## config.mk

```make
export PLATFORM = ihp-sg13g2
export DESIGN_NAME = barrel_shifter_right_arithmetic_64
export DESIGN_NICKNAME = d
export VERILOG_FILES = /design/src/rtl/barrel_shifter_right_arithmetic_64.sv
export SDC_FILE = /design/constraint.sdc
export NUM_CORES = 1
export LEC_CHECK = 0
export BUFFER_PORTS_ARGS = -buffer_cell sg13g2_buf_2
export CAP_MARGIN = 20
export CELL_PAD_IN_SITES_DETAIL_PLACEMENT = 1
export CELL_PAD_IN_SITES_GLOBAL_PLACEMENT = 2
export CORE_ASPECT_RATIO = 0.75
export CORE_UTILIZATION = 39
export CTS_CLUSTER_DIAMETER = 30
export DETAILED_ROUTE_END_ITERATION = 8
export PLACE_DENSITY_LB_ADDON = 0.1
export SYNTH_ARGS = -nofsm -noshare
export SYNTH_HDL_FRONTEND = slang
export SYNTH_SLANG_ARGS = --single-unit
```

## constraint.sdc

```tcl
create_clock -name clk -period 2.5 [get_ports clk]
set_clock_uncertainty 0.2 [all_clocks]
set_input_delay 0.375 -clock clk [delete_from_list [all_inputs] [get_ports clk]]
set_output_delay 0.375 -clock clk [all_outputs]
set_load 0.005 [all_outputs]
```

## src/rtl/barrel_shifter_right_arithmetic_64.sv

```systemverilog
// 64-bit arithmetic right barrel shifter, six-stage log mux, registered out.
// Ports: clk, rst_n (async low), data[63:0], _shift[63:0] (uses [5:0]), out[63:0].
module barrel_shifter_right_arithmetic_64 (
  input  logic        clk,
  input  logic        rst_n,
  input  logic [63:0] data,
  input  logic [63:0] _shift,
  output logic [63:0] out
);

  logic [5:0]  sh;
  logic        s;
  logic [63:0] st [0:6];
  logic        unused_hi;

  assign sh        = _shift[5:0];
  assign s         = data[63];
  assign unused_hi = ^_shift[63:6];
  assign st[0]     = data;

  // Each stage fills from the original sign bit, not the stage input MSB.
  for (genvar k = 0; k < 6; k++) begin : g_stage
    localparam int N = 1 << k;
    assign st[k+1] = sh[k]
      ? {{N{s}}, st[k][63:N]}
      : st[k];
  end

  always_ff @(posedge clk or negedge rst_n) begin
    if (!rst_n) out <= '0;
    else        out <= st[6];
  end

endmodule

```

==> results of run 1 <==
-- cells by family after synthesis --
kind of cell,after synthesis
simple gates,169
compound gates,152
flops,64
buf+inv,86
mux,164
-- Yosys cell counts (all sizes together) (12+ instances only) --
master / count / area share
mux2: 114 / 0.19
buf: 65 / 0.081
inv: 21 / 0.011
mux4: 50 / 0.17
a21o: 12 / 0.014
dfrbpq: 64 / 0.28
a22oi: 31 / 0.030
a221oi: 12 / 0.016
nand2: 49 / 0.033
and2: 16 / 0.013
a21oi: 48 / 0.039
o21ai: 49 / 0.040
nor2: 59 / 0.039
nor3: 15 / 0.012
-- power by group through the flow --
stage	clock, uW	combinational [uW]	sequential (uW)
after floorplan	0	548	1540
after global placement	0	883	1530
after detailed placement	0	894	1530
after CTS	1330	901	1530
after global routing	1370	977	1530
final	1300	896	1530
-- per-layer routing --
layer | track usage | wire length (um) | share of wire
Metal5 | 0 | 0 | 0
Metal4 | 0.00186 | 1120 | 0.035
Metal3 | 0.174 | 15200 | 0.47
Metal2 | 0.241 | 16100 | 0.50
-- layout make-up --
cell class                      count  area share
Clock buffer                       17      0.0579
Inverter                           21     0.00898
Multi-Input combinational cell    485       0.532
Sequential cell                    64       0.242
Timing Repair Buffer              238       0.158
-- metrics by stage --
| stage | setup slack [ns] | hold WS [ns] | power (uW) | area [um2] |
|---|---|---|---|---|
| 2_1_floorplan | 0.877 | 0.207 | 2090 | 11000 |
| 3_3_place_gp | 0.216 | 0.398 | 2420 | 12200 |
| 3_5_place_dp | 0.193 | 0.397 | 2430 | 12200 |
| 4_1_cts | 0.523 | 0.130 | 3750 | 12900 |
| 5_1_grt | 0.390 | 0.136 | 3880 | 12900 |
| 6_report | 0.482 | 0.142 | 3720 | 12900 |
-- path summary, 6_finish.rpt --
path                                     end       from  slack (ns)
min in group clk           out[11]$_DFF_PN0_  _shift[5]        0.23
max in group asynchronous  out[46]$_DFF_PN0_      rst_n        1.45
min                         out[5]$_DFF_PN0_      rst_n        0.14
max                         out[6]$_DFF_PN0_  _shift[0]        0.48
==> impl_metrics.toml, run 1 <==
[outcome]
run_status = "finished, violations left"
violated_checks = "max-fanout violations"

[finish]
nets = 957
multi_input_area_um2 = 6890
registers.top_by_ff_count = "out"
largest_register_ff_count = 64
reg.largest.list = "out: 64 flops"
seqCellArea_um2 = 3140
finish.cell_count_without_fillers = 825
diodes = 0
post_route_cells_drive_above_1_share = 0.213
mostFrequentLayoutCells = "sg13g2_buf_2 (148), sg13g2_mux2_1 (110), sg13g2_buf_1 (87)"
fillerInstances = 1911
final_common_cell = "sg13g2_buf_2"
syn_to_final_growth_pct = 17.2
finish.utilization = 0.464

[synthesis]
synth_fp_nets = 765
synth-main-ff-cell = "sg13g2_dfrbpq_1"
synth.lib_cells_used.distinct = 29
postSynthAreaPerCell_um2 = 17.4
ys_ff_latch = 64
synth_comb_area_leader = "multiplexers"
synth_area_um2 = 11000
synth_sequential_area_ratio = 0.284
ys.warnings.count = 1
synth_simple_gate_area_share = 0.123
netlist_instances = 635
synth_compound_gate_area_share = 0.140
yosys-mux-area-fraction = 0.361
post_synth_xor_area_fraction = 0

[place]
hpwl_um = 27700
post-place-cells = 808
portBuffers = 135
place.gp.congestion = 0.526

[setup_path]
crit_arrival_ns = 1.98
path_cells = "buf_2 > buf_2 > buf_1 > mux4_1 > nor2_1 > nor3_1 > mux4_1 > a22oi_1 > o21ai_1"
number_of_buffers_and_inverters_on_the_critical_path = 3
worst_setup_path_end_kind = "flop"
start_kind = "input port"
cp_data_required_time_ns = 2.46
cp_slowest_cell = "sg13g2_mux4_1"
worstSetupPathType = "in -> reg"
slowest_delay_ns = 0.30
critical_path.top_delay_family = "buffers and inverters"
critical_path_cell_count = 9
maximum_fanout_along_the_worst_path = 8

[die]
design.die.area_um2 = 41400
die_w_um = 229
pin_count = 194
core_area_um2 = 27900
total_number_of_tap_cells = 0
starting_density_of_the_core = 0.396
floorplan.die.height_um = 181
placementRows = 38

[power_and_ir_drop]
seqPwrFrac = 0.410
power_frac_comb = 0.241
p_int_uw = 2870
max-vdd-ir-drop_uv = 6030
total_leakage_power_uw = 0.944
switching_share = 0.229
cellPowerDensity_nw_per_um2 = 288
clock_power_share = 0.350
power.net_switching_uw = 851

[sta]
finalHoldViolCount = 0
timing.final.setup_violations = 0
timing_worst_slew_pin_value_ns = 0.404
tns_ns = 0
final_period_minus_worst_setup_slack_ns = 2.02
slew_viol_final = 0
rsz0062_at_grt = "no"
worst_slew_margin_relative_to_its_limit = 0.839
final_min_period_over_clock_period = 0.807
drv_fanout = 1
maxClockFrequency_mhz = 495

[min_path]
hold_wc_path_type = "in -> async"

[route]
postRouteWirelength_um = 32500
antenna_left = 0
post_drt_via_cell_ratio = 6.92
drc_errors = 0
detailedRoute.firstIterationViolations = 302
drt_pass1_iterations = 4
post_dr_wirelength_cell_um = 39.3
via_count = 5710

[global_routing]
grt_first_pass_wirelength_um = 48200
global_route.overflow_total = 0
grt_start_max_net_pins = 17
grt_pass1_vias = 6095
number_of_antenna_violations_at_the_first_check_in_global_routing = 0
grt_use_total = 0.103

[clocking]
ctsHoldBuffers = 0
cts-buffers-inserted = 17
worst_setup_hold_path_clk_slew_ns = 0.03
number_of_levels_the_h_tree_was_split_into = 4
cts_tree = "built"
clock_sinks = 64
root_buffer_cell = "sg13g2_buf_8"
cts_resized = 0
postCtsSetupRepairBufs = 0
clock_path_buffers = 2

[flow_run]
cap_violations = 0
(Power assumes the default switching activity.)
==> run 2: changes to the inputs <==
--- a/config.mk
+++ b/config.mk
@@ -10,7 +10,7 @@
 export CELL_PAD_IN_SITES_DETAIL_PLACEMENT = 1
 export CELL_PAD_IN_SITES_GLOBAL_PLACEMENT = 2
 export CORE_ASPECT_RATIO = 0.75
-export CORE_UTILIZATION = 39
+export CORE_UTILIZATION = 36
 export CTS_CLUSTER_DIAMETER = 30
 export DETAILED_ROUTE_END_ITERATION = 8
 export PLACE_DENSITY_LB_ADDON = 0.1
==> constraint.sdc (replaced) <==
create_clock -name clk -period 1.9 [get_ports clk]
set_clock_uncertainty 0.2 [all_clocks]
set_input_delay 0.285 -clock clk [delete_from_list [all_inputs] [get_ports clk]]
set_output_delay 0.285 -clock clk [all_outputs]
set_load 0.005 [all_outputs]
==> run 2 against run 1 <==
  * The flow still finishes with violations (max-fanout violations)
  * Utilization is 0.33 points higher
  * Design area up 7.5%
  * Sequential power is 31% higher
  * Sequential share of layout area decreased by 1.7 points
  * Flip-flop and latch count is the same
  * Clock power increased by 32%
  * Global-route usage down 0.11 points
  * First-iteration DRC count stayed put
  * Combinational power grew 45%
  * Via count increased by 5.1%
  * Count of clock-buffer cells in the layout is the same
  * Critical endpoint is now out[26]$_DFF_PN0_
==> impl_metrics.toml, run 2 (synthesized netlist as in run 1, its figures left out) <==
[route]
post_drt_via_cell_ratio = 6.50
via_count = 6002
detailedRoute.firstIterationViolations = 302
metal4_wirelength_um = 441
postRouteWirelength_um = 33700
drc_errors = 0
post_dr_wirelength_cell_um = 36.5
antenna_left = 0
wl_metal2_um = 17600
wire_length_on_metal3_um = 15600
drt_pass1_iterations = 5

[clocking]
number_of_levels_the_h_tree_was_split_into = 4
postCtsSetupRepairBufs = 0
cts-buffers-inserted = 17
root_buffer_cell = "sg13g2_buf_8"
clock_path_buffers = 2
cts_resized = 0
worst_setup_hold_path_clk_slew_ns = 0.03
ctsHoldBuffers = 0
cts_tree = "built"
clock_sinks = 64

[power_and_ir_drop]
total_power_uw = 5010
cellPowerDensity_nw_per_um2 = 361
max-vdd-ir-drop_uv = 6780
total_leakage_power_uw = 0.998

[die]
pin_count = 194
total_number_of_tap_cells = 0
design.die.area_um2 = 44300
core_area_um2 = 29700
placementRows = 39
floorplan.die.height_um = 187
die_w_um = 237
starting_density_of_the_core = 0.371

[setup_path]
path_cells = "buf_2 > buf_2 > mux2_2 > mux2_2 > nand2_2 > nand3_1 > a221oi_1 > buf_2 > a22oi_1"
worst_setup_path_end_kind = "flop"
slowest_delay_ns = 0.25
number_of_buffers_and_inverters_on_the_critical_path = 3
critical_path.top_delay_family = "buffers and inverters"
cp_slowest_cell = "sg13g2_a221oi_1"
worstSetupPathType = "in -> reg"
cp-startpoint = "_shift[1]"
maximum_fanout_along_the_worst_path = 7
crit_arrival_ns = 1.64
crit_path_most_repeated_cell = "sg13g2_buf_2"
start_kind = "input port"
cp_data_required_time_ns = 1.86

[finish]
mostFrequentLayoutCells = "sg13g2_buf_2 (165), sg13g2_buf_1 (153), sg13g2_mux2_1 (110)"
largest_register_ff_count = 64
final_common_cell = "sg13g2_buf_2"
nets = 1056
finish.cell_count_without_fillers = 924
finish.utilization = 0.468
reg.largest.list = "out: 64 flops"
registers.top_by_ff_count = "out"
syn_to_final_growth_pct = 25.9
post_route_cells_drive_above_1_share = 0.226
diodes = 0

[sta]
maxClockFrequency_mhz = 596
final_min_period_over_clock_period = 0.883
final.hold.worst_slack_ns = 0.0396
worst_slew_margin_relative_to_its_limit = 0.873
timing.final.setup_violations = 0
finalHoldViolCount = 0
drv_fanout = 1
final_period_minus_worst_setup_slack_ns = 1.68
timing_worst_slew_pin_value_ns = 0.320
slew_viol_final = 0
finalWorstSetupSlack_ns = 0.222
rsz0062_at_grt = "no"

[place]
post-place-cells = 907
portBuffers = 135
place.gp.congestion = 0.538
dpl_worst_slack_ns = -0.0971
hpwl_um = 29200

[global_routing]
grt_first_pass_wirelength_um = 50700
grt_pass1_vias = 6621
grt_use_total = 0.102
grt_start_max_net_pins = 17
global_route.overflow_total = 0
number_of_antenna_violations_at_the_first_check_in_global_routing = 0

[outcome]
run_status = "finished, violations left"
violated_checks = "max-fanout violations"

[min_path]
hold_wc_path_type = "in -> async"

[flow_run]
cap_violations = 0
[run 2: cell types whose count changed in the layout (fill, tap and decap cells not counted)]
| cell | before | now |
|---|---|---|
| sg13g2_buf_2 | 148 | 165 |
| sg13g2_buf_4 | 0 | 5 |
| sg13g2_buf_1 | 87 | 153 |
| sg13g2_buf_8 | 4 | 15 |
[run 2: metrics by stage]
stage	TNS, ns	instance area, um2
floorplan	0	11000
global placement	-0.195	13100
detailed placement	-0.293	13100
CTS	0	13900
global route	0	13900
finish	0	13900
[run 2: metal layers]
layer / track usage / share of wire
Metal5: 0 / 0
Metal4: 0 / 0.013
Metal3: 0.171 / 0.46
Metal2: 0.243 / 0.52
[run 2: how the worst max path moves through the flow]
| stage | to | cells after the start |
|---|---|---|
| after floorplan | out[2]$_DFF_PN0_ | 9 |
| after global placement | out[26]$_DFF_PN0_ | 9 |
| after detailed placement | out[26]$_DFF_PN0_ | 9 |
| after CTS | out[26]$_DFF_PN0_ | 9 |
| after global routing | out[26]$_DFF_PN0_ | 10 |
| final | out[26]$_DFF_PN0_ | 9 |
[run 2: power breakdown]
group / internal, uW / total, uW / switching, uW
logic: 626 / 1300 / 674
clock network: 1260 / 1710 / 450
registers: 1980 / 2010 / 26.9
[run 2: layout make-up]
| class | instances | area, um2 |
|---|---|---|
| fill | 2080 | 15800 |
| multi-input combinational | 485 | 6890 |
| sequential | 64 | 3140 |
| timing repair buffer | 337 | 3010 |
| clock buffer | 17 | 749 |
| inverter | 21 | 116 |
==> run 3: changes to the inputs <==
--- a/config.mk
+++ b/config.mk
@@ -5,14 +5,14 @@
 export SDC_FILE = /design/constraint.sdc
 export NUM_CORES = 1
 export LEC_CHECK = 0
-export BUFFER_PORTS_ARGS = -buffer_cell sg13g2_buf_2
 export CAP_MARGIN = 20
 export CELL_PAD_IN_SITES_DETAIL_PLACEMENT = 1
 export CELL_PAD_IN_SITES_GLOBAL_PLACEMENT = 2
 export CORE_ASPECT_RATIO = 0.75
-export CORE_UTILIZATION = 36
+export CORE_UTILIZATION = 42
 export CTS_CLUSTER_DIAMETER = 30
 export DETAILED_ROUTE_END_ITERATION = 8
+export DONT_BUFFER_PORTS = 1
 export PLACE_DENSITY_LB_ADDON = 0.1
 export SYNTH_ARGS = -nofsm -noshare
 export SYNTH_HDL_FRONTEND = slang
==> run 3 against run 2 <==
  * The run ends with negative hold slack, max-fanout violations unresolved
  * Design area down 16%
  * Global-route usage up 0.46 points
  * Die area down 12%
  * Largest cell class unchanged
  * Sequential share of layout area up 4.4 points
  * First-iteration DRC count down 10%
  * Clock power about the same
  * Critical path type unchanged
  * Utilization down 0.94 points
==> impl_metrics.toml, run 3 (synthesized netlist as in run 1, its figures left out) <==
[die]
core_area_um2 = 25400
pin_count = 194
placementRows = 36
starting_density_of_the_core = 0.434
design.die.area_um2 = 39000
floorplan.die.height_um = 175
total_number_of_tap_cells = 0
die_w_um = 222

[finish]
diodes = 0
syn_to_final_growth_pct = 5.49
reg.largest.list = "out: 64 flops"
final_common_cell = "sg13g2_mux2_1"
nets = 802
mostFrequentLayoutCells = "sg13g2_mux2_1 (110), sg13g2_buf_1 (66), sg13g2_dfrbpq_1 (64)"
fillerInstances = 1689
registers.top_by_ff_count = "out"
largest_register_ff_count = 64
post_route_cells_drive_above_1_share = 0.0507

[sta]
tns_ns = 0
final_period_minus_worst_setup_slack_ns = 1.54
worst_slew_margin_relative_to_its_limit = 0.872
final.hold.worst_slack_ns = -0.0202
timing.final.setup_violations = 0
final_min_period_over_clock_period = 0.808
finalHoldViolCount = 4
maxClockFrequency_mhz = 651
rsz0062_at_grt = "no"
slew_viol_final = 0
timing_worst_slew_pin_value_ns = 0.320
drv_fanout = 1

[global_routing]
grt_first_pass_wirelength_um = 45700
number_of_antenna_violations_at_the_first_check_in_global_routing = 0
grt_pass1_vias = 5514
global_route.overflow_total = 0
grt_start_max_net_pins = 80
grt_use_total = 0.106

[setup_path]
worst_setup_path_end_kind = "flop"
cp_data_required_time_ns = 1.87
worstSetupPathType = "in -> reg"
start_kind = "input port"
cp_slowest_cell = "sg13g2_dlygate4sd3_1"
crit_path_most_repeated_cell = "sg13g2_buf_1"
path_cells = "dlygate4sd3_1 > buf_1 > buf_1 > buf_1 > a21oi_1 > a21oi_1"
maximum_fanout_along_the_worst_path = 14
slowest_delay_ns = 0.37
crit_arrival_ns = 1.50
number_of_buffers_and_inverters_on_the_critical_path = 4
critical_path.top_delay_family = "buffers and inverters"

[route]
detailedRoute.firstIterationViolations = 271
post_drt_via_cell_ratio = 7.70
drt_pass1_iterations = 4
post_dr_wirelength_cell_um = 47.1
antenna_left = 0
drc_errors = 0
postRouteWirelength_um = 31600
via_count = 5158

[power_and_ir_drop]
total_leakage_power_uw = 0.880
cellPowerDensity_nw_per_um2 = 402
total_power_uw = 4680
max-vdd-ir-drop_uv = 16000

[outcome]
violated_checks = "negative hold slack, max-fanout violations"
run_status = "finished, violations left"

[clocking]
worst_setup_hold_path_clk_slew_ns = 0.03
clock_sinks = 64
root_buffer_cell = "sg13g2_buf_8"
cts_resized = 0
clock_path_buffers = 2
cts-buffers-inserted = 17
number_of_levels_the_h_tree_was_split_into = 4
cts_tree = "built"

[place]
portBuffers = 0
hpwl_um = 24500
place.gp.congestion = 0.533

[flow_run]
cap_violations = 0

[min_path]
hold_wc_path_type = "in -> reg"
[run 3: repair_timing]
action	CTS	global route
hold buffers	8	0
setup buffers	0	0
hold endpoints to repair	59	0
[run 3: final timing paths]
path                            from           endpoint  slack, ns  cells after the start
worst max-delay path       _shift[4]  out[45]$_DFF_PN0_       0.36                      6
worst min-delay path       _shift[3]   out[2]$_DFF_PN0_      -0.02                      2
max in group asynchronous      rst_n  out[39]$_DFF_PN0_       0.46                      4
min in group asynchronous      rst_n  out[61]$_DFF_PN0_       0.35                      1
[run 3: cell type report]
| cell class | count | area (um2) | share of cell area |
|---|---|---|---|
| repair buffers | 83 | 755 | 0.0648 |
| multi-input cells | 485 | 6890 | 0.591 |
| inverters | 21 | 116 | 0.00998 |
| clock buffers | 17 | 749 | 0.0644 |
| flip-flops and latches | 64 | 3140 | 0.269 |
[run 3: layer usage]
| metal | global-route usage | routed length [um] |
|---|---|---|
| Metal5 | 0 | 16 |
| Metal4 | 0.00267 | 604 |
| Metal3 | 0.181 | 15100 |
| Metal2 | 0.247 | 15800 |
[run 3: report_power, final]
part / internal (uW) / switching [uW] / total [uW]
registers: 1980 / 54.3 / 2040
clock network: 1260 / 467 / 1720
logic: 429 / 491 / 921
[run 3: per-stage QoR]
step / instance area [um2] / instances / util / setup WS (ns) / hold WS (ns)
final: 11600 / 670 / 0.458 / 0.365 / -0.0202
after global routing: 11600 / 670 / 0.458 / 0.301 / 0.00466
after CTS: 11500 / 656 / 0.454 / 0.380 / 0.000432
after detailed placement: 10700 / 631 / 0.420 / 0.0888 / 0.126
after global placement: 10700 / 631 / 0.420 / 0.117 / 0.125
after floorplan: 11000 / 635 / - / 0.367 / 0.117
